Note: the PDK is modified. The flow below ran on ASAP7 with modified .lib files, in which the cells' delays, pin capacitances and power were randomly rescaled. The results are therefore not those of the original ASAP7. The other PDK files (.lef, .gds, wire RC) are unchanged.

File: src/rtl/sap1_pkg.sv
// -----------------------------------------------------------------------------
// sap1_pkg
// Shared definitions for the SAP-1 datapath slice:
//   - default data/address widths
//   - instruction opcodes (upper nibble of IR)
//   - bus-source enum used by the W-bus mux, plus its priority encoder
//   - packed 12-bit control word as issued by the controller/sequencer
// Optional feature macro used elsewhere in the slice: SAP1_BUS_CHECK_EN
// -----------------------------------------------------------------------------
package sap1_pkg;

  localparam int DW_DEF = 8;
  localparam int AW_DEF = 4;

  localparam logic [3:0] OP_LDA = 4'h0;
  localparam logic [3:0] OP_ADD = 4'h1;
  localparam logic [3:0] OP_SUB = 4'h2;
  localparam logic [3:0] OP_OUT = 4'hE;
  localparam logic [3:0] OP_HLT = 4'hF;

  typedef enum logic [2:0] {
    SRC_NONE,
    SRC_PC,
    SRC_RAM,
    SRC_IR,
    SRC_A,
    SRC_ALU
  } bus_src_e;

  // Control word in controller bit order, MSB first. Load/enable polarities
  // follow the classic SAP-1: LM, CE, L1, E1, LA, LB, LO are active-low.
  typedef struct packed {
    logic cp;
    logic ep;
    logic lm;
    logic ce;
    logic l1;
    logic e1;
    logic la;
    logic ea;
    logic su;
    logic eu;
    logic lb;
    logic lo;
  } ctrl_t;

  // Every load/drive deasserted.
  localparam ctrl_t CTRL_IDLE = 12'b0011_1110_0011;

  // Fixed-priority bus arbitration: Ep > CE > E1 > EA > EU.
  function automatic bus_src_e bus_select(input logic ep, input logic ce_n,
                                          input logic e1_n, input logic ea,
                                          input logic eu);
    if (ep)         return SRC_PC;
    else if (!ce_n) return SRC_RAM;
    else if (!e1_n) return SRC_IR;
    else if (ea)    return SRC_A;
    else if (eu)    return SRC_ALU;
    else            return SRC_NONE;
  endfunction

  // Number of simultaneously active bus drivers (0..5).
  function automatic logic [2:0] bus_driver_count(input logic ep, input logic ce_n,
                                                  input logic e1_n, input logic ea,
                                                  input logic eu);
    return 3'(ep) + 3'(!ce_n) + 3'(!e1_n) + 3'(ea) + 3'(eu);
  endfunction

endpackage

File: src/rtl/sap1_if.sv
// -----------------------------------------------------------------------------
// sap1_if
// Controller <-> datapath bundle: 12-bit control word, RAM program port and
// the datapath status/observation outputs.
//   master : controller / programmer side (drives control, reads status)
//   slave  : datapath side
// With SAP1_BUS_CHECK_EN defined, carries the sticky bus_err flag as well.
// -----------------------------------------------------------------------------
interface sap1_if
  import sap1_pkg::*;
#(
  parameter int DW = DW_DEF,
  parameter int AW = AW_DEF
) ();

  // Control word
  logic Cp, Ep, LM, CE, L1, E1, LA, EA, SU, EU, LB, LO;
  // Program port
  logic          prog_we;
  logic [AW-1:0] prog_addr;
  logic [DW-1:0] prog_data;
  // Status / observation
  logic [3:0]    opcode;
  logic          halt;
  logic [DW-1:0] out_data;
  logic [DW-1:0] wbus;
`ifdef SAP1_BUS_CHECK_EN
  logic          bus_err;
`endif

  modport master (
`ifdef SAP1_BUS_CHECK_EN
    input  bus_err,
`endif
    output Cp, Ep, LM, CE, L1, E1, LA, EA, SU, EU, LB, LO,
    output prog_we, prog_addr, prog_data,
    input  opcode, halt, out_data, wbus
  );

  modport slave (
`ifdef SAP1_BUS_CHECK_EN
    output bus_err,
`endif
    input  Cp, Ep, LM, CE, L1, E1, LA, EA, SU, EU, LB, LO,
    input  prog_we, prog_addr, prog_data,
    output opcode, halt, out_data, wbus
  );

endinterface

File: src/rtl/sap1_ram16x8.sv
// -----------------------------------------------------------------------------
// sap1_ram16x8
// SAP-1 program/data memory, 2**AW words of DW bits.
//   CLK    in  clock, write on posedge
//   we     in  program write strobe
//   waddr  in  program write address
//   wdata  in  program write data
//   raddr  in  read address (from MAR)
//   rdata  out asynchronous read data (gated onto the bus by CE in the top)
// A write and a read of the same address in one cycle returns the old word
// until the edge.
// -----------------------------------------------------------------------------
module sap1_ram16x8
  import sap1_pkg::*;
#(
  parameter int DW = DW_DEF,
  parameter int AW = AW_DEF
) (
  input  logic          CLK,
  input  logic          we,
  input  logic [AW-1:0] waddr,
  input  logic [DW-1:0] wdata,
  input  logic [AW-1:0] raddr,
  output logic [DW-1:0] rdata
);

  logic [DW-1:0] mem [2**AW];

  // NOTE: memory arrays get no reset branch; program contents must survive
  // CLR, and a reset loop would also block RAM inference.
  always_ff @(posedge CLK) begin
    if (we) mem[waddr] <= wdata;
  end

  assign rdata = mem[raddr];

endmodule

File: src/rtl/sap1_datapath.sv
// -----------------------------------------------------------------------------
// sap1_datapath
// SAP-1 datapath executing the controller's 12-bit control word. Holds PC,
// MAR, RAM, IR, A, B, the adder/subtractor, the output register and the
// shared W-bus. Control is sampled and registers load on posedge CLK.
//   CLK   in  clock
//   CLR   in  asynchronous active-low reset (RAM is not cleared)
//   dp    sap1_if.slave: control word, program port, opcode/halt/out_data/wbus
// Optional: SAP1_BUS_CHECK_EN adds the sticky dp.bus_err multi-driver flag.
// -----------------------------------------------------------------------------
module sap1_datapath
  import sap1_pkg::*;
#(
  parameter int DW = DW_DEF,
  parameter int AW = AW_DEF
) (
  input logic  CLK,
  input logic  CLR,
  sap1_if.slave dp
);

  logic [AW-1:0] pc, mar;
  logic [DW-1:0] ir, a_reg, b_reg, out_reg;
  logic [DW-1:0] alu, ram_rd, wbus;
  logic          halt;
  bus_src_e      src;

  sap1_ram16x8 #(.DW(DW), .AW(AW)) u_ram (
    .CLK   (CLK),
    .we    (dp.prog_we),
    .waddr (dp.prog_addr),
    .wdata (dp.prog_data),
    .raddr (mar),
    .rdata (ram_rd)
  );

  assign halt = (ir[DW-1 -: 4] == OP_HLT);

  // Carry/borrow is intentionally dropped: results wrap modulo 2**DW.
  assign alu = dp.SU ? (a_reg - b_reg) : (a_reg + b_reg);

  assign src = bus_select(dp.Ep, dp.CE, dp.E1, dp.EA, dp.EU);

  // NOTE: the default before the case keeps this purely combinational; any
  // path that skipped the assignment would infer a latch.
  always_comb begin
    wbus = '0;
    case (src)
      SRC_PC:  wbus = {{(DW-AW){1'b0}}, pc};
      SRC_RAM: wbus = ram_rd;
      SRC_IR:  wbus = {{(DW-4){1'b0}}, ir[3:0]};
      SRC_A:   wbus = a_reg;
      SRC_ALU: wbus = alu;
      default: wbus = '0;
    endcase
    // Bus reads as idle while CLR is held, even if a RAM driver is enabled.
    if (!CLR) wbus = '0;
  end

  // All loads see the same pre-edge bus value, so an A load from the ALU
  // captures the result computed from the old A.
  // NOTE: non-blocking assignments give every register the pre-edge values
  // regardless of statement order.
  always_ff @(posedge CLK or negedge CLR) begin
    if (!CLR) begin
      pc      <= '0;
      mar     <= '0;
      ir      <= '0;
      a_reg   <= '0;
      b_reg   <= '0;
      out_reg <= '0;
    end else if (!halt) begin
      if (dp.Cp)  pc      <= pc + 1'b1;
      if (!dp.LM) mar     <= wbus[AW-1:0];
      if (!dp.L1) ir      <= wbus;
      if (!dp.LA) a_reg   <= wbus;
      if (!dp.LB) b_reg   <= wbus;
      if (!dp.LO) out_reg <= wbus;
    end
  end

  assign dp.opcode   = ir[DW-1 -: 4];
  assign dp.halt     = halt;
  assign dp.out_data = out_reg;
  assign dp.wbus     = wbus;

`ifdef SAP1_BUS_CHECK_EN
  logic bus_err_q;

  // Sticky contention flag; arbitration itself is unaffected.
  always_ff @(posedge CLK or negedge CLR) begin
    if (!CLR) begin
      bus_err_q <= 1'b0;
    end else if (bus_driver_count(dp.Ep, dp.CE, dp.E1, dp.EA, dp.EU) > 3'd1) begin
      bus_err_q <= 1'b1;
    end
  end

  assign dp.bus_err = bus_err_q;
`endif

endmodule

File: src/flat_wrapper.sv
// flat-port wrapper written by rule: the top's interface ports become plain ports
module sap1_datapath_flat import sap1_pkg::*;
#(
  parameter int DW = DW_DEF,
  parameter int AW = AW_DEF
)
  (CLK, CLR, dp_Cp, dp_Ep, dp_LM, dp_CE, dp_L1, dp_E1, dp_LA, dp_EA, dp_SU, dp_EU, dp_LB, dp_LO, dp_prog_we, dp_prog_addr, dp_prog_data, dp_opcode, dp_halt, dp_out_data, dp_wbus);
  sap1_if #(.DW(DW), .AW(AW)) dp_i ();
  input logic CLK;
  input logic CLR;
  input wire logic [$bits(dp_i.Cp)-1:0] dp_Cp;
  input wire logic [$bits(dp_i.Ep)-1:0] dp_Ep;
  input wire logic [$bits(dp_i.LM)-1:0] dp_LM;
  input wire logic [$bits(dp_i.CE)-1:0] dp_CE;
  input wire logic [$bits(dp_i.L1)-1:0] dp_L1;
  input wire logic [$bits(dp_i.E1)-1:0] dp_E1;
  input wire logic [$bits(dp_i.LA)-1:0] dp_LA;
  input wire logic [$bits(dp_i.EA)-1:0] dp_EA;
  input wire logic [$bits(dp_i.SU)-1:0] dp_SU;
  input wire logic [$bits(dp_i.EU)-1:0] dp_EU;
  input wire logic [$bits(dp_i.LB)-1:0] dp_LB;
  input wire logic [$bits(dp_i.LO)-1:0] dp_LO;
  input wire logic [$bits(dp_i.prog_we)-1:0] dp_prog_we;
  input wire logic [$bits(dp_i.prog_addr)-1:0] dp_prog_addr;
  input wire logic [$bits(dp_i.prog_data)-1:0] dp_prog_data;
  output wire logic [$bits(dp_i.opcode)-1:0] dp_opcode;
  output wire logic [$bits(dp_i.halt)-1:0] dp_halt;
  output wire logic [$bits(dp_i.out_data)-1:0] dp_out_data;
  output wire logic [$bits(dp_i.wbus)-1:0] dp_wbus;
  assign dp_i.Cp = dp_Cp;
  assign dp_i.Ep = dp_Ep;
  assign dp_i.LM = dp_LM;
  assign dp_i.CE = dp_CE;
  assign dp_i.L1 = dp_L1;
  assign dp_i.E1 = dp_E1;
  assign dp_i.LA = dp_LA;
  assign dp_i.EA = dp_EA;
  assign dp_i.SU = dp_SU;
  assign dp_i.EU = dp_EU;
  assign dp_i.LB = dp_LB;
  assign dp_i.LO = dp_LO;
  assign dp_i.prog_we = dp_prog_we;
  assign dp_i.prog_addr = dp_prog_addr;
  assign dp_i.prog_data = dp_prog_data;
  assign dp_opcode = dp_i.opcode;
  assign dp_halt = dp_i.halt;
  assign dp_out_data = dp_i.out_data;
  assign dp_wbus = dp_i.wbus;
  sap1_datapath #(.DW(DW), .AW(AW)) u_core (.CLK(CLK), .CLR(CLR), .dp(dp_i));
endmodule
File: config.mk
export PLATFORM = asap7
export DESIGN_NAME = sap1_datapath_flat
export DESIGN_NICKNAME = d
export VERILOG_FILES = /design/src/rtl/sap1_pkg.sv /design/src/rtl/sap1_if.sv /design/src/rtl/sap1_ram16x8.sv /design/src/rtl/sap1_datapath.sv /design/src/flat_wrapper.sv
export SDC_FILE = /design/constraint.sdc
export NUM_CORES = 1
export LEC_CHECK = 0
export BC_NLDM_LIB_FILES = /design/modified/asap7sc7p5t_AO_RVT_FF_nldm_211120.lib /design/modified/asap7sc7p5t_INVBUF_RVT_FF_nldm_220122.lib /design/modified/asap7sc7p5t_OA_RVT_FF_nldm_211120.lib /design/modified/asap7sc7p5t_SIMPLE_RVT_FF_nldm_211120.lib /design/modified/asap7sc7p5t_SEQ_RVT_FF_nldm_220123.lib
export BUFFER_PORTS_ARGS = -buffer_cell BUFx4_ASAP7_75t_R
export CAP_MARGIN = 40
export CORE_UTILIZATION = 63
export CORNER = BC
export CTS_BUF_LIST = BUFx8_ASAP7_75t_R
export DETAILED_ROUTE_END_ITERATION = 8
export GPL_TIMING_DRIVEN = 0
export PLACE_DENSITY = 0.9
export SETUP_SLACK_MARGIN = 15.0
export SLEW_MARGIN = 20
export SYNTH_ARGS = -nofsm -noshare
export SYNTH_HDL_FRONTEND = slang
export SYNTH_HIERARCHICAL = 1
export SYNTH_MINIMUM_KEEP_SIZE = 0
export SYNTH_SLANG_ARGS = --single-unit
File: constraint.sdc
# times in ps, capacitances in fF
create_clock -name CLK -period 300 [get_ports CLK]
set_input_delay 15 -clock CLK [delete_from_list [all_inputs] [get_ports CLK]]
set_output_delay 15 -clock CLK [all_outputs]
set_load 0.5 [all_outputs]
File: asap7_excerpts/config.mk
# Some lines of asap7/config.mk
# The design's config.mk overrides what is set with ?=.
export DONT_USE_CELLS          = *x1p*_ASAP7* *xp*_ASAP7*
export DONT_USE_CELLS          += SDF* ICG*
export PLACE_DENSITY ?= 0.60
export MIN_ROUTING_LAYER       ?= M2
export MIN_CLK_ROUTING_LAYER   ?= M4
export MAX_ROUTING_LAYER       ?= M7
File: asap7_excerpts/tech.lef
# Some lines of asap7/lef/asap7_tech_1x_201209.lef
LAYER M1
  TYPE ROUTING ;
  DIRECTION VERTICAL ;
  PITCH 0.036 ;
  WIDTH 0.018 ;
END M1
LAYER M2
  TYPE ROUTING ;
  DIRECTION HORIZONTAL ;
  WIDTH 0.018 ;
  PITCH 0.045 0.036 ;
END M2
LAYER M3
  TYPE ROUTING ;
  DIRECTION VERTICAL ;
  PITCH 0.036 ;
  WIDTH 0.018 ;
END M3
LAYER M4
  TYPE ROUTING ;
  DIRECTION HORIZONTAL ;
  PITCH 0.048 ;
  WIDTH 0.024 ;
END M4
LAYER M5
  TYPE ROUTING ;
  DIRECTION VERTICAL ;
  PITCH 0.048 ;
  WIDTH 0.024 ;
END M5
LAYER M6
  TYPE ROUTING ;
  DIRECTION HORIZONTAL ;
  PITCH 0.064 ;
  WIDTH 0.032 ;
END M6
LAYER M7
  TYPE ROUTING ;
  DIRECTION VERTICAL ;
  PITCH 0.064 ;
  WIDTH 0.032 ;
  TYPE ROUTING ;
  DIRECTION VERTICAL ;
END M7
# Some lines of asap7/lef/asap7sc7p5t_28_R_1x_220121a.lef
SITE asap7sc7p5t
  CLASS CORE ;
  SIZE 0.054 BY 0.270 ;
END asap7sc7p5t
File: asap7_excerpts/setRC.tcl
# Some lines of asap7/setRC.tcl
# kohm/um and fF/um, for estimates until the routed wires are extracted.
set_layer_rc -layer M2 -resistance 4.62311E-02 -capacitance 1.84542E-01
set_layer_rc -layer M3 -resistance 3.63251E-02 -capacitance 1.53955E-01
set_layer_rc -layer M4 -resistance 2.03083E-02 -capacitance 1.89434E-01
set_layer_rc -layer M5 -resistance 1.93005E-02 -capacitance 1.71593E-01
set_layer_rc -layer M6 -resistance 1.18619E-02 -capacitance 1.76146E-01
set_layer_rc -layer M7 -resistance 1.25311E-02 -capacitance 1.47030E-01
set_wire_rc -signal -resistance 3.23151E-02 -capacitance 1.73323E-01
set_wire_rc -clock -resistance 5.13971E-02 -capacitance 1.44549E-01
File: asap7_excerpts/modified/cells.lib
/* Modified .lib (not the original ASAP7 values) */
/* An excerpt, not the whole library; the values are the modified ones that the flow read. Cells:
   for some kinds of gate, the type with the most instances after synthesis of the first run. It
   also covers part of the worst setup path after synthesis of the first run. Delay tables are given
   for some arcs of that path, cut to the rows and columns near its slews and loads. Of an arc's
   conditions, only those that set its delay on the path are kept. Further tables are examples, with
   their first few index points only. Units and nominal conditions, the same in each file, are given
   once. Everything else is left out. */
/* /design/modified/asap7sc7p5t_AO_RVT_FF_nldm_211120.lib (modified) */
library (asap7sc7p5t_AO_RVT_FF_nldm_211120) {
  delay_model : table_lookup;
  capacitive_load_unit (1,ff);
  leakage_power_unit : "1pW";
  time_unit : "1ps";
  voltage_unit : "1V";
  input_threshold_pct_fall : 50;
  input_threshold_pct_rise : 50;
  nom_voltage : 0.77;
  output_threshold_pct_fall : 50;
  output_threshold_pct_rise : 50;
  slew_lower_threshold_pct_fall : 10;
  slew_lower_threshold_pct_rise : 10;
  slew_upper_threshold_pct_fall : 90;
  slew_upper_threshold_pct_rise : 90;
  lu_table_template (delay_template_7x7_x1) {
    variable_1 : input_net_transition;
    variable_2 : total_output_net_capacitance;
  }
  cell (AO21x1_ASAP7_75t_R) {
    area : 0.08748;
    leakage_power () {
      value : 173.872;
    }
    pin (Y) {
      direction : output;
      function : "(A1 * A2) + (B)";
    }
    pin (A1) {
      direction : input;
      capacitance : 0.638608;
      rise_capacitance : 0.638608;
      fall_capacitance : 0.629945;
    }
    pin (A2) {
      direction : input;
      capacitance : 0.653198;
      rise_capacitance : 0.653198;
      fall_capacitance : 0.653021;
    }
    pin (B) {
      direction : input;
      capacitance : 0.653497;
      rise_capacitance : 0.645623;
      fall_capacitance : 0.653497;
    }
  }
  cell (AO21x2_ASAP7_75t_R) {
    area : 0.10206;
    pin (Y) {
      direction : output;
      function : "(A1 * A2) + (B)";
      timing () {
        related_pin : "B";
        timing_sense : positive_unate;
        timing_type : combinational;
        when : "(!A1 * A2)";
        cell_fall (delay_template_7x7_x1) {
          index_1 ("5, 10, 20");
          index_2 ("1.44, 2.88");
          values ( \
            "16.5424, 18.8024", \
            "17.568, 19.8358", \
            "19.615, 21.8671" \
          );
        }
      }
    }
    pin (A1) {
      direction : input;
      capacitance : 0.638224;
      rise_capacitance : 0.638224;
      fall_capacitance : 0.631294;
    }
    pin (A2) {
      direction : input;
      capacitance : 0.654625;
      rise_capacitance : 0.654546;
      fall_capacitance : 0.654625;
    }
    pin (B) {
      direction : input;
      capacitance : 0.654885;
      rise_capacitance : 0.647474;
      fall_capacitance : 0.654885;
    }
  }
}
/* /design/modified/asap7sc7p5t_INVBUF_RVT_FF_nldm_220122.lib (modified) */
library (asap7sc7p5t_INVBUF_RVT_FF_nldm_211120) {
  lu_table_template (delay_template_7x7_x1) {
    variable_1 : input_net_transition;
    variable_2 : total_output_net_capacitance;
  }
  cell (BUFx2_ASAP7_75t_R) {
    area : 0.0729;
    leakage_power () {
      value : 113.942;
    }
    pin (Y) {
      direction : output;
      function : "A";
    }
    pin (A) {
      direction : input;
      capacitance : 0.565501;
      rise_capacitance : 0.565501;
      fall_capacitance : 0.565172;
    }
  }
  cell (BUFx4f_ASAP7_75t_R) {
    area : 0.11664;
    pin (Y) {
      direction : output;
      function : "A";
      timing () {
        related_pin : "A";
        timing_sense : positive_unate;
        timing_type : combinational;
        cell_fall (delay_template_7x7_x1) {
          index_1 ("10, 20");
          index_2 ("2.88, 5.76, 11.52");
          values ( \
            "12.0394, 13.8592, 16.9863", \
            "14.5796, 16.363, 19.5025" \
          );
        }
      }
    }
    pin (A) {
      direction : input;
      capacitance : 1.06815;
      rise_capacitance : 1.06815;
      fall_capacitance : 1.0676;
    }
  }
  cell (INVx1_ASAP7_75t_R) {
    area : 0.04374;
    leakage_power () {
      value : 61.9708;
    }
    pin (Y) {
      direction : output;
      function : "!A";
      timing () {
        related_pin : "A";
        timing_sense : negative_unate;
        timing_type : combinational;
        cell_rise (delay_template_7x7_x1) {
          index_1 ("5, 10");
          index_2 ("0.72, 1.44");
          values ( \
            "4.16993, 5.75549", \
            "5.35659, 7.10565" \
          );
        }
      }
    }
    pin (A) {
      direction : input;
      capacitance : 0.663205;
      rise_capacitance : 0.663168;
      fall_capacitance : 0.663205;
    }
  }
}
/* /design/modified/asap7sc7p5t_OA_RVT_FF_nldm_211120.lib (modified) */
library (asap7sc7p5t_OA_RVT_FF_nldm_211120) {
  lu_table_template (delay_template_7x7_x1) {
    variable_1 : input_net_transition;
    variable_2 : total_output_net_capacitance;
  }
  power_lut_template (power_template_7x7_x1) {
    variable_1 : input_transition_time;
    variable_2 : total_output_net_capacitance;
  }
  cell (OA211x2_ASAP7_75t_R) {
    area : 0.11664;
    pin (Y) {
      direction : output;
      function : "(A1 * B * C) + (A2 * B * C)";
      timing () {
        related_pin : "A2";
        timing_sense : positive_unate;
        timing_type : combinational;
        cell_fall (delay_template_7x7_x1) {
          index_1 ("5, 10, 20, 40");
          index_2 ("1.44, 2.88");
          values ( \
            "24.4881, 27.565", \
            "25.9133, 28.978", \
            "29.2784, 32.3434", \
            "35.4803, 38.5202" \
          );
        }
      }
    }
    pin (A1) {
      direction : input;
      capacitance : 0.38964;
      rise_capacitance : 0.38638;
      fall_capacitance : 0.38964;
    }
    pin (A2) {
      direction : input;
      capacitance : 0.410702;
      rise_capacitance : 0.410448;
      fall_capacitance : 0.410702;
    }
    pin (B) {
      direction : input;
      capacitance : 0.314652;
      rise_capacitance : 0.314652;
      fall_capacitance : 0.30981;
    }
    pin (C) {
      direction : input;
      capacitance : 0.322028;
      rise_capacitance : 0.322028;
      fall_capacitance : 0.316182;
    }
  }
  cell (OA21x2_ASAP7_75t_R) {
    area : 0.10206;
    leakage_power () {
      value : 252.177;
    }
    pin (Y) {
      direction : output;
      function : "(A1 * B) + (A2 * B)";
      internal_power () {
        related_pin : "B";
        when : "(!A1 * A2)";
        rise_power (power_template_7x7_x1) {
          index_1 ("5, 10, 20");
          index_2 ("1.44, 2.88");
          values ( \
            "0.181302, 0.189692", \
            "0.176375, 0.184209", \
            "0.172404, 0.17801" \
          );
        }
      }
    }
    pin (A1) {
      direction : input;
      capacitance : 0.445217;
      rise_capacitance : 0.439286;
      fall_capacitance : 0.445217;
    }
    pin (A2) {
      direction : input;
      capacitance : 0.466913;
      rise_capacitance : 0.466913;
      fall_capacitance : 0.466863;
    }
    pin (B) {
      direction : input;
      capacitance : 0.458151;
      rise_capacitance : 0.458151;
      fall_capacitance : 0.453061;
    }
  }
}
/* /design/modified/asap7sc7p5t_SIMPLE_RVT_FF_nldm_211120.lib (modified) */
library (asap7sc7p5t_SIMPLE_RVT_FF_nldm_250407) {
  lu_table_template (delay_template_7x7) {
    variable_1 : input_net_transition;
    variable_2 : total_output_net_capacitance;
  }
  power_lut_template (power_template_7x7) {
    variable_1 : input_transition_time;
    variable_2 : total_output_net_capacitance;
  }
  cell (AND2x2_ASAP7_75t_R) {
    area : 0.08748;
    cell_leakage_power : 120.634;
    leakage_power () {
      value : 120.634;
    }
    pin (Y) {
      direction : output;
      function : "(A * B)";
      timing () {
        related_pin : "A";
        timing_sense : positive_unate;
        timing_type : combinational;
        cell_fall (delay_template_7x7) {
          index_1 ("10, 20");
          index_2 ("1.44, 2.88, 5.76");
          values ( \
            "14.3461, 16.3091, 19.6497", \
            "17.2397, 19.2036, 22.5478" \
          );
        }
      }
    }
    pin (A) {
      direction : input;
      capacitance : 0.610769;
      rise_capacitance : 0.610769;
      fall_capacitance : 0.598575;
    }
    pin (B) {
      direction : input;
      capacitance : 0.623172;
      rise_capacitance : 0.62223;
      fall_capacitance : 0.623172;
    }
  }
  cell (FAx1_ASAP7_75t_R) {
    area : 0.20412;
    cell_leakage_power : 324.309;
    leakage_power () {
      value : 324.309;
    }
    pin (CON) {
      direction : output;
      function : "(!A * !B) + (!A * !CI) + (!B * !CI)";
      timing () {
        related_pin : "B";
        timing_sense : negative_unate;
        timing_type : combinational;
        when : "(A * !CI)";
        cell_fall (delay_template_7x7) {
          index_1 ("5, 10");
          index_2 ("2.88, 5.76");
          values ( \
            "18.1365, 28.0907", \
            "19.3849, 29.3681" \
          );
        }
      }
    }
    pin (SN) {
      direction : output;
      function : "(A * B * !CI) + (A * !B * CI) + (!A * B * CI) + (!A * !B * !CI)";
    }
    pin (A) {
      direction : input;
      capacitance : 1.47116;
      rise_capacitance : 1.47116;
      fall_capacitance : 1.46981;
    }
    pin (B) {
      direction : input;
      capacitance : 1.61423;
      rise_capacitance : 1.61187;
      fall_capacitance : 1.61423;
    }
    pin (CI) {
      direction : input;
      capacitance : 1.18893;
      rise_capacitance : 1.18731;
      fall_capacitance : 1.18893;
    }
  }
  cell (NAND2x1_ASAP7_75t_R) {
    area : 0.08748;
    cell_leakage_power : 124.139;
    leakage_power () {
      value : 124.139;
    }
    pin (Y) {
      direction : output;
      function : "(!A) + (!B)";
      timing () {
        related_pin : "A";
        timing_sense : negative_unate;
        timing_type : combinational;
        cell_rise (delay_template_7x7) {
          index_1 ("5, 10");
          index_2 ("0.72, 1.44, 2.88");
          values ( \
            "8.14269, 10.2451, 14.3318", \
            "9.86368, 11.9786, 16.0931" \
          );
        }
      }
      internal_power () {
        related_pin : "B";
        rise_power (power_template_7x7) {
          index_1 ("5, 10, 20");
          index_2 ("0.72, 1.44");
          values ( \
            "0.186474, 0.203877", \
            "0.170076, 0.185174", \
            "0.164278, 0.17331" \
          );
        }
      }
    }
    pin (A) {
      direction : input;
      capacitance : 0.906343;
      rise_capacitance : 0.906343;
      fall_capacitance : 0.87806;
    }
    pin (B) {
      direction : input;
      capacitance : 0.907662;
      rise_capacitance : 0.90631;
      fall_capacitance : 0.907662;
    }
  }
  cell (NOR2x1_ASAP7_75t_R) {
    area : 0.08748;
    cell_leakage_power : 55.0475;
    leakage_power () {
      value : 55.0475;
    }
    pin (Y) {
      direction : output;
      function : "(!A * !B)";
      timing () {
        related_pin : "A";
        timing_sense : negative_unate;
        timing_type : combinational;
        cell_rise (delay_template_7x7) {
          index_1 ("5, 10, 20");
          index_2 ("0.72, 1.44, 2.88");
          values ( \
            "8.10003, 10.3552, 14.766", \
            "9.55497, 11.8821, 16.315", \
            "11.4294, 14.204, 19.1297" \
          );
        }
      }
    }
    pin (A) {
      direction : input;
      capacitance : 1.03497;
      rise_capacitance : 1.00011;
      fall_capacitance : 1.03497;
    }
    pin (B) {
      direction : input;
      capacitance : 1.04898;
      rise_capacitance : 1.04898;
      fall_capacitance : 1.04712;
    }
  }
  cell (OR3x1_ASAP7_75t_R) {
    area : 0.08748;
    cell_leakage_power : 115.035;
    leakage_power () {
      value : 115.035;
    }
    pin (Y) {
      direction : output;
      function : "(A) + (B) + (C)";
    }
    pin (A) {
      direction : input;
      capacitance : 0.568715;
      rise_capacitance : 0.568715;
      fall_capacitance : 0.567646;
    }
    pin (B) {
      direction : input;
      capacitance : 0.533473;
      rise_capacitance : 0.52327;
      fall_capacitance : 0.533473;
    }
    pin (C) {
      direction : input;
      capacitance : 0.562253;
      rise_capacitance : 0.550852;
      fall_capacitance : 0.562253;
    }
  }
  cell (OR5x1_ASAP7_75t_R) {
    area : 0.11664;
    pin (Y) {
      direction : output;
      function : "(A) + (B) + (C) + (D) + (E)";
      timing () {
        related_pin : "D";
        timing_sense : positive_unate;
        timing_type : combinational;
        cell_fall (delay_template_7x7) {
          index_1 ("5, 10, 20");
          index_2 ("0.72, 1.44, 2.88");
          values ( \
            "26.0529, 28.7198, 33.0516", \
            "26.837, 29.5053, 33.8261", \
            "28.2258, 30.894, 35.2124" \
          );
        }
      }
    }
    pin (A) {
      direction : input;
      capacitance : 0.493586;
      rise_capacitance : 0.493586;
      fall_capacitance : 0.491929;
    }
    pin (B) {
      direction : input;
      capacitance : 0.454556;
      rise_capacitance : 0.444643;
      fall_capacitance : 0.454556;
    }
    pin (C) {
      direction : input;
      capacitance : 0.452812;
      rise_capacitance : 0.442418;
      fall_capacitance : 0.452812;
    }
    pin (D) {
      direction : input;
      capacitance : 0.453166;
      rise_capacitance : 0.441964;
      fall_capacitance : 0.453166;
    }
    pin (E) {
      direction : input;
      capacitance : 0.488635;
      rise_capacitance : 0.47672;
      fall_capacitance : 0.488635;
    }
  }
  cell (TIEHIx1_ASAP7_75t_R) {
    area : 0.04374;
    cell_leakage_power : 1.107;
    leakage_power () {
      value : 1.107;
    }
    pin (H) {
      direction : output;
      function : "1";
    }
  }
  cell (XNOR2x2_ASAP7_75t_R) {
    area : 0.16038;
    cell_leakage_power : 242.353;
    leakage_power () {
      value : 242.353;
    }
    pin (Y) {
      direction : output;
      function : "(A * B) + (!A * !B)";
      timing () {
        related_pin : "B";
        timing_sense : non_unate;
        timing_type : combinational;
        cell_rise (delay_template_7x7) {
          index_1 ("10, 20, 40");
          index_2 ("1.44, 2.88, 5.76");
          values ( \
            "18.4858, 20.412, 23.8688", \
            "20.725, 22.6499, 26.1094", \
            "23.7864, 25.7134, 29.1746" \
          );
        }
      }
    }
    pin (A) {
      direction : input;
      capacitance : 1.00648;
      rise_capacitance : 1.00052;
      fall_capacitance : 1.00648;
    }
    pin (B) {
      direction : input;
      capacitance : 0.943336;
      rise_capacitance : 0.943336;
      fall_capacitance : 0.853942;
    }
  }
}
/* /design/modified/asap7sc7p5t_SEQ_RVT_FF_nldm_220123.lib (modified) */
library (asap7sc7p5t_SEQ_RVT_FF_nldm_220123) {
  lu_table_template (delay_template_7x7) {
    variable_1 : input_net_transition;
    variable_2 : total_output_net_capacitance;
  }
  power_lut_template (passive_power_template_7x1) {
    variable_1 : input_transition_time;
  }
  cell (DFFASRHQNx1_ASAP7_75t_R) {
    area : 0.37908;
    pin (QN) {
      direction : output;
      function : "IQN";
      timing () {
        related_pin : "CLK";
        timing_sense : non_unate;
        timing_type : rising_edge;
        cell_fall (delay_template_7x7) {
          index_1 ("5, 10");
          index_2 ("0.72, 1.44");
          values ( \
            "35.0615, 38.8231", \
            "36.5324, 40.2988" \
          );
        }
      }
    }
    pin (CLK) {
      direction : input;
      capacitance : 0.477994;
      rise_capacitance : 0.477994;
      fall_capacitance : 0.47781;
    }
    pin (D) {
      direction : input;
      capacitance : 0.592258;
      rise_capacitance : 0.592258;
      fall_capacitance : 0.589485;
    }
    pin (RESETN) {
      direction : input;
      capacitance : 0.762764;
      rise_capacitance : 0.762764;
      fall_capacitance : 0.760288;
    }
    pin (SETN) {
      direction : input;
      capacitance : 1.10624;
      rise_capacitance : 1.104;
      fall_capacitance : 1.10624;
    }
    ff (IQN,IQNN) {
      clear : "!SETN";
      clocked_on : "CLK";
      next_state : "!D";
      preset : "!RESETN";
    }
  }
  cell (DFFHQNx1_ASAP7_75t_R) {
    area : 0.2916;
    leakage_power () {
      value : 248.652;
    }
    pin (QN) {
      direction : output;
      function : "IQN";
    }
    pin (CLK) {
      direction : input;
      capacitance : 0.495909;
      rise_capacitance : 0.491577;
      fall_capacitance : 0.495909;
      internal_power () {
        when : "(!D * !QN)";
        fall_power (passive_power_template_7x1) {
          index_1 ("5, 10, 20");
          values ( \
            "0.817531, 0.810932, 0.805058" \
          );
        }
      }
    }
    pin (D) {
      direction : input;
      capacitance : 0.590282;
      rise_capacitance : 0.590282;
      fall_capacitance : 0.588293;
    }
    ff (IQN,IQNN) {
      clocked_on : "CLK";
      next_state : "!D";
    }
  }
}
(results with the modified .lib)
======== The excerpt's cells in the synthesized netlist of the first run ========
instances and area
  library cell      number  area of all instances (µm²)
  NAND2x1           173     15.134
  DFFHQNx1          128     37.325
  OA21x2            113     11.533
  INVx1             111     4.855
  OA211x2           75      8.748
  AO21x1            67      5.861
  NOR2x1            54      4.724
  DFFASRHQNx1       40      15.163
  BUFx2             36      2.624
  AND2x2            28      2.449
  OR3x1             13      1.137
  XNOR2x2           9       1.443
  OR5x1             7       0.816
  FAx1              2       0.408
  BUFx4f            2       0.233
  AO21x2            1       0.102
  TIEHIx1           1       0.044
  other types (32)  150     19.596
  all cells         1010    132.197

======== Cell delays on the worst setup path before layout of the first run ========
No wires, ideal clock.
start of the path
  kind .................................... reg-to-output
  launch clock arrival .................... 0.0 ps
arc by arc
  library cell  pins       edge in and out  input slew (ps)  fanout  load capacitance (fF)  arc delay (ps)  arrival at the output (ps)
  DFFASRHQNx1   CLK to QN  rise to fall     0.0              1       1.07                   35.4            35.4
  BUFx4f        A to Y     fall to fall     16.0             7       5.55                   15.2            50.6
  NOR2x1        A to Y     fall to rise     8.7              1       0.94                   9.9             60.5
  XNOR2x2       B to Y     rise to rise     11.4             1       1.61                   19.0            79.5
  FAx1          B to CON   rise to fall     8.4              5       3.96                   22.7            102.3
  OA211x2       A2 to Y    fall to fall     39.9             2       0.89                   34.3            136.6
  OR5x1         D to Y     fall to fall     10.9             3       2.35                   32.4            168.9
  AND2x2        A to Y     fall to fall     16.7             2       1.19                   16.0            184.9
  OA211x2       A2 to Y    fall to fall     5.9              1       0.65                   23.1            208.0
  AO21x2        B to Y     fall to fall     10.2             5       2.23                   18.8            226.8
  OA21x2        A1 to Y    fall to fall     9.2              1       0.50                   17.9            244.7
at the end point
  arrival time ............................ 244.7 ps
  data required time ...................... 285.0 ps
  setup slack ............................. 40.3 ps

(results with the modified .lib)
==> summary.md, run 1 <==
| Metric | Value |
|---|---|
| Status | `complete, but fails checks` |
| Failing checks | `setup timing` |
| Reg-to-Reg Start | `u_core/b_reg[1]` |
| Sequential element share of the synthesized area | `39.7%` |
| Slew @ Worst Pin | `121 ps` |
| FP Rows | `53` |
| Hold WC Path Type | `in2reg` |
| Synth Instances | `1010` |
| Most frequent cells in the layout | `NAND2x1, DFFHQNx1, OA21x2` |
| Mapped Area | `132 um2` |
| Grt ovf | `0` |
| Max_cap viols | `0` |
| Max-slew violations | `0` |
| Worst path required time | `285 ps` |
| Area grow syn2layout | `14.0%` |
| Mean area per synthesized cell | `0.131 um2` |
| FF-to-FF path depth | `11` |
| Num CTS Buffers | `17` |
| Final count of hold timing violations | `0` |
| Worst path most repeated cell | `OA211x2` |
| Die area | `272 um2` |
| Die Span X | `16.5 um` |
| Layout fillers | `963` |
| Largest net degree at the start of global routing | `41` |
| RSZ-0062 raised after global routing | `true` |
| Power density over the cells | `18800 nW/um2` |
| Placed Instances | `1197` |
| Vias/cell | `7.59` |
| Setup crit end kind | `output port` |
| Maximum clock path buffer count | `2` |
| Startpoint types | `register` |
| Fin crit period | `306 ps` |
| Root Buffer | `BUFx8` |
| Final period utilization | `102%` |
| Fin worst setup slack | `-5.70 ps` |
| Routed len/inst | `2.24 um` |
| All-layer global routing usage | `12.8%` |
| Post-synth ARST share | `23.8%` |
| Starting DRT DRC Count | `341` |
| Largest register FFs | `128` |
| DIE HEIGHT | `16.5 um` |
| Critical path class | `reg2out` |
| Drt pass-1 iters | `4` |
| H-tree Lvls | `4` |
| Synth Register Bits | `168` |
| CTS tree | `built` |
| Crit path from | `u_core/b_reg[1]` |
| Initial Util | `64.1%` |
| Share of cells above drive strength 1 | `41.6%` |
| Post-synth top flop | `DFFHQNx1` |
| Port Buffers | `42` |
| Placeable Area | `206 um2` |
| Diodes inserted | `0` |
| Most common cell after layout, fill and taps aside | `NAND2x1` |
| Slowest CP cell | `DFFASRHQNx1` |
| Clock transition at path regs | `13 ps` |
| Clock sink total | `168` |
| Largest reg by FF count | `u_core/u_ram/mem` |
| Tot Pwr | `0.00283 W` |
| Data arrival, critical path | `291 ps` |
| Hold_sp | `dp_prog_data[7]` |
| Skew final | `4.03 ps` |
| Global-route wire length before repair | `4330 um` |
| Post-detail-place hpwl | `1980 um` |
| Worst-Skew Late Latency | `40 ps` |
| Rel. slew slack | `62.1%` |
| Fmax | `3270 MHz` |
| Drt drc | `0` |
| Worst path cell trace | `XNOR2x2 > FAx1 > OA211x2 > OA33x2 > AND2x2 > OA211x2 > AO21x2 > OA21x2 > BUFx4f` |
| Gpl congestion | `0.606` |
| WL final | `2840 um` |
| Synth cell types | `49` |
| Hold WS | `6.53 ps` |
| Peak supply drop | `0.00537 V` |
| Layout net count | `1176` |
| Antenna Nets Post-Route | `0` |
| Worst path max stage delay | `56 ps` |
| Post-route insts no fill | `1266` |
| Final setup viols | `3` |
| Hold Path Cell Cnt | `3` |
| Vias in the first global route | `8553` |
| Lkg Pwr | `159 nW` |
| Io pins | `48` |
| Final core utilization | `73.0%` |
| Via count | `9605` |
| Critical Path Fanout Max | `6` |
| Synthesis Warnings | `34` |
## power by group
part	leakage, nW	switching (W)	internal (W)
Combinational	116	0.000404	0.000514
Sequential	37.6	0.000136	0.00121
Clock	5.54	0.000348	0.000222
Total	159	0.000888	0.00195
## through the flow
step / cell area, um2 / setup TNS (ps) / setup slack, ps
after detailed placement: 141 / 0 / 15.4
after floorplan: 134 / 0 / 40.3
final: 151 / -10.1 / -5.70
after CTS: 150 / -3.63 / -2.11
after global routing: 151 / -41.8 / -11.8
after global placement: 141 / 0 / 16.6
## synth_stat cells (4+ instances only)
| master | n | area, um2 |
|---|---|---|
| AND2x2 | 28 | 2.45 |
| AND2x4 | 8 | 1.17 |
| AND3x1 | 9 | 0.787 |
| AND4x1 | 4 | 0.408 |
| AO21x1 | 67 | 5.86 |
| AO22x1 | 10 | 1.31 |
| AOI21x1 | 6 | 0.700 |
| BUFx12f | 8 | 2.10 |
| BUFx2 | 36 | 2.62 |
| BUFx3 | 26 | 2.27 |
| BUFx6f | 13 | 1.90 |
| DFFASRHQNx1 | 40 | 15.2 |
| DFFHQNx1 | 128 | 37.3 |
| INVx1 | 111 | 4.86 |
| NAND2x1 | 173 | 15.1 |
| NOR2x1 | 54 | 4.72 |
| OA211x2 | 75 | 8.75 |
| OA21x2 | 113 | 11.5 |
| OA33x2 | 17 | 2.48 |
| OR2x2 | 9 | 0.787 |
| OR3x1 | 13 | 1.14 |
| OR4x1 | 6 | 0.612 |
| OR5x1 | 7 | 0.816 |
| XNOR2x2 | 9 | 1.44 |
| XOR2x2 | 4 | 0.642 |
## cells by family (layout without fill, tap and decap cells)
family	after synthesis	after routing	share of synthesized area [%]
adder cells (fa/ha/maj)	4	4	0.507
flip-flops	168	168	39.7
other	1	40	0.0331
XOR/XNOR	15	15	1.84
AND/OR/NAND/NOR	320	320	22.1
buffers and inverters	198	309	10.7
AO/OA/AOI/OAI	304	304	25.0
## path summary, 6_finish.rpt
check	slack (ps)	endpoint
min in group asynchronous	12	u_core/dp.out_data[5]
worst min-delay path	7	u_core/u_ram/mem[5][7]
worst min register to register	44	u_core/u_ram/mem[13][7]
worst max register to register	28	u_core/dp.out_data[4]
max in group asynchronous	252	u_core/dp.out_data[0]
worst max-delay path	-6	dp_wbus[6]
## timing repair
action | in CTS | in global routing
hold buffers | 11 | 0
gates resized for setup | 41 | 1
pin swaps | 39 | 15
gates cloned | 3 | 1
hold endpoints to repair | 88 | 0
setup endpoints to repair | 8 | 8
setup buffers | 17 | 5
## layout make-up
type,instances,area [um2],area share (%)
Buffer,87,9.83,6.52
Clock buffer,17,2.97,1.97
Clock inverter,15,2.07,1.37
Inverter,111,4.94,3.28
Multi-Input combinational cell,643,65.8,43.7
Sequential cell,168,52.5,34.8
Tap cell,106,3.09,2.05
Tie cell,40,1.75,1.16
Timing Repair Buffer,79,7.76,5.15
## worst max-delay path: cells and delay by family, from the launching register on
kind / cells / cell delay [ps]
flops: 1 / 56
xor+xnor: 1 / 25
buf+inv: 1 / 10
simple gates: 1 / 15
fa+ha+maj: 1 / 20
compound gates: 5 / 122
## routing by layer
layer,global-route usage [%],vias up,wire (um)
M1,-,3609,-
M2,28.9,5142,935
M3,27.2,765,1470
M4,2.69,89,346
M5,3.33,0,81
M6,0,0,0
M7,0,-,0
No activity file was read; power rests on OpenSTA's default activity.
==> inputs of run 2 (changes only) <==
--- a/config.mk
+++ b/config.mk
@@ -13,7 +13,7 @@
 export CTS_BUF_LIST = BUFx8_ASAP7_75t_R
 export DETAILED_ROUTE_END_ITERATION = 8
 export GPL_TIMING_DRIVEN = 0
-export PLACE_DENSITY = 0.9
+export PLACE_DENSITY = 0.91
 export SETUP_SLACK_MARGIN = 15.0
 export SLEW_MARGIN = 20
 export SYNTH_ARGS = -nofsm -noshare
(results with the modified .lib)
==> summary.md, run 2 (synthesized netlist as in run 1, its figures left out) <==
| Metric | Value |
|---|---|
| Tot Pwr | `0.00287 W (+1.1%)` |
| Maximum clock path buffer count | `2 (unchanged)` |
| Num CTS Buffers | `17 (unchanged)` |
| Area grow syn2layout | `14.8%` |
| Status | `complete, but fails checks` |
| CTS tree | `built` |
| Post-Place Setup Slack | `11.7 ps (-3.63 ps)` |
| All-layer global routing usage | `12.9% (+0.11 points)` |
| DIE HEIGHT | `16.5 um (unchanged)` |
| Rel. slew slack | `64.4% (+2.3 points)` |
| Antenna Nets Post-Route | `0 (unchanged)` |
| Final count of hold timing violations | `0 (unchanged)` |
| Fin worst setup slack | `-8.53 ps (-2.83 ps)` |
| Most common cell after layout, fill and taps aside | `NAND2x1` |
| Skew final | `4.61 ps (+0.582 ps)` |
| Root Buffer | `BUFx8` |
| Startpoint types | `register` |
| Max_cap viols | `0 (unchanged)` |
| Setup crit end kind | `output port` |
| Share of cells above drive strength 1 | `42.1% (+0.59 points)` |
| Global-route wire length before repair | `4370 um (+0.81%)` |
| Placeable Area | `206 um2 (unchanged)` |
| Layout fillers | `891 (-7.5%)` |
| H-tree Lvls | `4 (unchanged)` |
| Lkg Pwr | `160 nW (+0.91%)` |
| Vias in the first global route | `8546 (-0.082%)` |
| Clock transition at path regs | `13 ps (about the same)` |
| Starting DRT DRC Count | `261 (-23%)` |
| Power density over the cells | `18900 nW/um2 (+0.46%)` |
| Via count | `9696 (+0.95%)` |
| Worst path required time | `285 ps (about the same)` |
| Largest net degree at the start of global routing | `41 (unchanged)` |
| Diodes inserted | `0 (unchanged)` |
| Reg-to-Reg Start | `u_core/b_reg[0]` |
| Routed len/inst | `2.25 um (+0.44%)` |
| Worst-Skew Late Latency | `41 ps (about the same)` |
| FP Rows | `53 (unchanged)` |
| Io pins | `48 (unchanged)` |
| Drt drc | `0 (unchanged)` |
| Final setup viols | `8 (+5)` |
| RSZ-0062 raised after global routing | `true` |
| Reg2reg end | `u_core/dp.out_data[4]` |
| Hold WC Path Type | `in2reg` |
| Peak supply drop | `0.00567 V (+5.6%)` |
| Area of the multi-input gates | `65.8 um2 (unchanged)` |
| Initial Util | `64.1% (unchanged)` |
| Die Span X | `16.5 um (unchanged)` |
| FF+latch area | `52.5 um2 (unchanged)` |
| Layout net count | `1186 (+0.85%)` |
| Critical Path Fanout Max | `5 (-1)` |
| Post-detail-place hpwl | `1970 um (-0.35%)` |
| Critical path class | `reg2out` |
| Clock sink total | `168 (unchanged)` |
| WL final | `2870 um (+1.2%)` |
| Flop-to-flop setup slack | `20 ps (-8 ps)` |
| Final period utilization | `103% (+0.94 points)` |
| Crit path from | `u_core/b_reg[0]` |
| Max-slew violations | `0 (unchanged)` |
| Fin crit period | `309 ps (+2.83 ps)` |
| Failing checks | `setup timing` |
| FF-to-FF path depth | `14 (+3)` |
| Data arrival, critical path | `294 ps (+3 ps)` |
| Final core utilization | `73.5% (+0.50 points)` |
| Critical Path Sink | `dp_wbus[6]` |
| Slew @ Worst Pin | `114 ps (-7.48 ps)` |
| Port Buffers | `42 (unchanged)` |
| Drt pass-1 iters | `4 (unchanged)` |
| Die area | `272 um2 (unchanged)` |
| Most frequent cells in the layout | `NAND2x1, DFFHQNx1, OA21x2` |
| Vias/cell | `7.60 (+0.16%)` |
| Largest register FFs | `128 (unchanged)` |
| Grt ovf | `0 (unchanged)` |
| Largest reg by FF count | `u_core/u_ram/mem` |
| Fmax | `3240 MHz (-0.92%)` |
| Hold WS | `5.82 ps (-0.707 ps)` |
| Gpl congestion | `0.603 (-0.45%)` |
[run 2: cell count changes in the layout (fill, tap and decap cells not counted), moves of 2 or more]
cell          change
BUFx6f            +4
CKINVDCx5p33      -2
BUFx2             +2
BUFx3             +4
[run 2: metal layers]
metal	part of all wire, %	wire [um]	GRT usage (%)	vias up
M3	52	1490	27.3	802
M6	0	0	0	0
M4	14	389	2.83	70
M7	0	0	0	-
M2	32	911	29.2	5196
M5	2.9	83	3.30	0
M1	-	-	-	3628
[run 2: where the power goes]
group	switching [W]	internal, W
Sequential	0.000138	0.00121
Combinational	0.000411	0.000529
Clock	0.000345	0.000233
Total	0.000895	0.00197
[run 2: layout make-up]
cell class	count	share of cell area, %
Sequential cell	168	34.6
Clock buffer	18	2.08
Tap cell	106	2.04
Multi-Input combinational cell	643	43.4
Clock inverter	14	1.22
Timing Repair Buffer	89	5.84
Inverter	111	3.26
Tie cell	40	1.15
Buffer	87	6.46
[run 2: how the worst min path moves through the flow]
stage               start               endpoint  slack (ps)  depth (start not counted)
global placement      CLR  u_core/dp.out_data[7]          25                          1
finish              dp_L1           u_core/ir[6]           6                          4
CTS                 dp_L1           u_core/ir[6]           5                          4
detailed placement    CLR  u_core/dp.out_data[7]          25                          1
floorplan             CLR        u_core/a_reg[0]          -1                          0
global route        dp_L1           u_core/ir[6]           4                          4
[run 2: stage by stage]
step	instances	TNS [ps]	cell area (um2)
after floorplan	1049	0	134
after global placement	1197	0	141
final	1276	-36.0	152
after CTS	1262	-22.4	150
after detailed placement	1197	0	141
after global routing	1276	-95.9	152
[run 2: critical path, stage by stage (launching register included)]
cell	delay, ps
DFFASRHQNx1	41
BUFx6f	14
NOR2x2	8
XNOR2x2	18
FAx1	20
OA211x2	31
OA33x2	29
AND2x2	15
OA211x2	23
AO21x2	21
OA21x2	21
BUFx4f	10
[run 2: what timing repair did]
item                                   in CTS  in global routing
setup endpoints to repair                   8                  8
pin swaps                                  34                 19
endpoints found under the hold margin      89                  0
hold buffers                               11                  0
resized for setup                          32                  9
gates cloned                                2                  1
setup buffers                              20                 13
==> inputs of run 3 (changes only) <==
--- a/config.mk
+++ b/config.mk
@@ -15,6 +15,7 @@
 export GPL_TIMING_DRIVEN = 0
 export PLACE_DENSITY = 0.91
 export SETUP_SLACK_MARGIN = 15.0
+export SKIP_CTS_REPAIR_TIMING = 1
 export SLEW_MARGIN = 20
 export SYNTH_ARGS = -nofsm -noshare
 export SYNTH_HDL_FRONTEND = slang
(results with the modified .lib)
==> summary.md, run 3 (synthesized netlist as in run 1, its figures left out) <==
| Metric | Value |
|---|---|
| Status | `complete, but fails checks` |
| Failing checks | `setup timing` |
| Final core utilization | `73.3% (-0.28 points)` |
| Max_cap viols | `0 (unchanged)` |
| Final period utilization | `106% (+3.1 points)` |
| CTS tree | `built` |
| Die area | `272 um2 (unchanged)` |
| Layout fillers | `882 (-1.0%)` |
| Worst-Skew Late Latency | `41 ps (about the same)` |
| Setup crit end kind | `output port` |
| Clock power frac | `20.3% (about the same)` |
| Io pins | `48 (unchanged)` |
| Antenna Nets Post-Route | `0 (unchanged)` |
| Largest reg by FF count | `u_core/u_ram/mem` |
| Maximum clock path buffer count | `2 (unchanged)` |
| Grt ovf | `0 (unchanged)` |
| Area of the multi-input gates | `65.7 um2 (-0.15%)` |
| Vias/cell | `7.58 (-0.19%)` |
| Comb pwr share | `32.3% (-0.5 points)` |
| Layout net count | `1181 (-0.42%)` |
| Sw Share | `31.2% (about the same)` |
| M3 WL | `1500 um (+1.1%)` |
| RSZ-0062 raised after global routing | `true` |
| Sequential fraction of design power | `47.4% (+0.4 points)` |
| Port Buffers | `42 (unchanged)` |
| Int Pwr | `0.00196 W (-0.74%)` |
| Data arrival, critical path | `303 ps (+9 ps)` |
| Fin worst setup slack | `-17.9 ps (-9.34 ps)` |
| Clock sink total | `168 (unchanged)` |
| Root Buffer | `BUFx8` |
| Global-route wire length before repair | `4210 um (-3.5%)` |
| Vias in the first global route | `8324 (-2.6%)` |
| Peak supply drop | `0.00583 V (+2.7%)` |
| Area grow syn2layout | `14.4%` |
| DIE HEIGHT | `16.5 um (unchanged)` |
| Final setup viols | `8 (unchanged)` |
| Starting DRT DRC Count | `256 (-1.9%)` |
| Diodes inserted | `0 (unchanged)` |
| Largest register FFs | `128 (unchanged)` |
| Hold WC Path Type | `in2reg` |
| Initial Util | `64.1% (unchanged)` |
| WL final | `2860 um (-0.49%)` |
| Most frequent cells in the layout | `NAND2x1, DFFHQNx1, OA21x2` |
| Lkg Pwr | `160 nW (-0.47%)` |
| Critical path class | `reg2out` |
| Post-route insts no fill | `1271 (-0.39%)` |
| Total negative setup slack | `-78.0 ps (-42.0 ps)` |
| Placeable Area | `206 um2 (unchanged)` |
| Routed len/inst | `2.25 um (about the same)` |
| M4 routed WL | `345 um (-11%)` |
| Critical Path Fanout Max | `4 (-1)` |
| Via count | `9640 (-0.58%)` |
| Placed Instances | `1197 (unchanged)` |
| Rel. slew slack | `75.0% (+11 points)` |
| Gpl congestion | `0.603 (unchanged)` |
| Wire length on M2 | `940 um (+3.2%)` |
| Sw power | `0.000889 W (-0.71%)` |
| Skew final | `4.32 ps (-0.289 ps)` |
| H-tree Lvls | `4 (unchanged)` |
| Most common cell after layout, fill and taps aside | `NAND2x1` |
| Power density over the cells | `18800 nW/um2 (-0.35%)` |
| Tot Pwr | `0.00285 W (-0.73%)` |
| Num CTS Buffers | `17 (unchanged)` |
| Worst path required time | `285 ps (about the same)` |
| Startpoint types | `register` |
| FF+latch area | `52.5 um2 (unchanged)` |
| Post-detail-place hpwl | `1970 um (unchanged)` |
| Share of cells above drive strength 1 | `41.7% (-0.42 points)` |
| Die Span X | `16.5 um (unchanged)` |
| Fin crit period | `318 ps (+9.34 ps)` |
| Slew @ Worst Pin | `80.0 ps (-33.8 ps)` |
| Drt drc | `0 (unchanged)` |
| All-layer global routing usage | `12.4% (-0.51 points)` |
| Fmax | `3150 MHz (-2.9%)` |
| Clock transition at path regs | `13 ps (about the same)` |
| Largest net degree at the start of global routing | `48 (+17%)` |
| Max-slew violations | `0 (unchanged)` |
| Final count of hold timing violations | `0 (unchanged)` |
| FP Rows | `53 (unchanged)` |
| Drt pass-1 iters | `4 (unchanged)` |
## run 3: cell count changes in the layout (fill, tap and decap cells not counted), sizes merged
cell / change
BUF: -5
## run 3: path summary, 6_finish.rpt
kind | start | to | slack, ps | depth (start not counted)
worst min-delay path | dp_L1 | u_core/ir[6] | 5 | 4
worst min register to register | u_core/u_ram/mem[13][3] | u_core/u_ram/mem[13][3] | 45 | 2
worst max-delay path | u_core/b_reg[0] | dp_wbus[6] | -18 | 13
worst max register to register | u_core/mar[1] | u_core/a_reg[0] | 23 | 15
max in group asynchronous | CLR | u_core/mar[2] | 245 | 5
min in group asynchronous | CLR | u_core/a_reg[0] | 9 | 4
## run 3: layout make-up
class / count / area share (%)
clock buffer: 18 / 2.08
tap: 106 / 2.04
timing repair buffer: 84 / 5.55
clock inverter: 14 / 1.22
sequential: 168 / 34.7
multi-input combinational: 643 / 43.5
buffer: 87 / 6.50
tie: 40 / 1.16
inverter: 111 / 3.26
## run 3: routing by layer
layer  vias up  part of all wire, %  global-route usage, %
M6           0                    0                      0
M3         776                   53                   26.6
M2        5187                   33                   28.2
M7           -                    0                      0
M5           0                  2.4                   2.55
M4          59                   12                   2.63
M1        3618                    -                      -
## run 3: worst max-delay path: stages, from the launching register on
cell and delay [ps]:
DFFASRHQNx1 41, BUFx6f 14, NOR2x2 8, XNOR2x2 19
FAx1 21, BUFx3 18, INVx2 4, AOI211x1 12
OA33x2 34, AND2x2 16, OA211x2 24, AO21x2 20
OA21x2 20, BUFx4f 10
## run 3: per-stage QoR
stage          hold WS, ps  setup WS, ps  area, um2
6_report              5.28         -17.9        151
5_1_grt               4.10         -26.9        151
3_5_place_dp          25.4          11.7        141
4_1_cts              -17.4         -33.3        146
2_1_floorplan        -1.23          40.3        134
3_3_place_gp          25.4          15.3        141
## run 3: power by group through the flow
stage          clock network, W  registers (W)  logic, W
2_1_floorplan                 0        0.00135  0.000726
3_3_place_gp                  0        0.00137  0.000833
3_5_place_dp                  0        0.00137  0.000842
4_1_cts                0.000577        0.00135  0.000848
5_1_grt                0.000599        0.00136  0.000951
6_report               0.000579        0.00135  0.000919
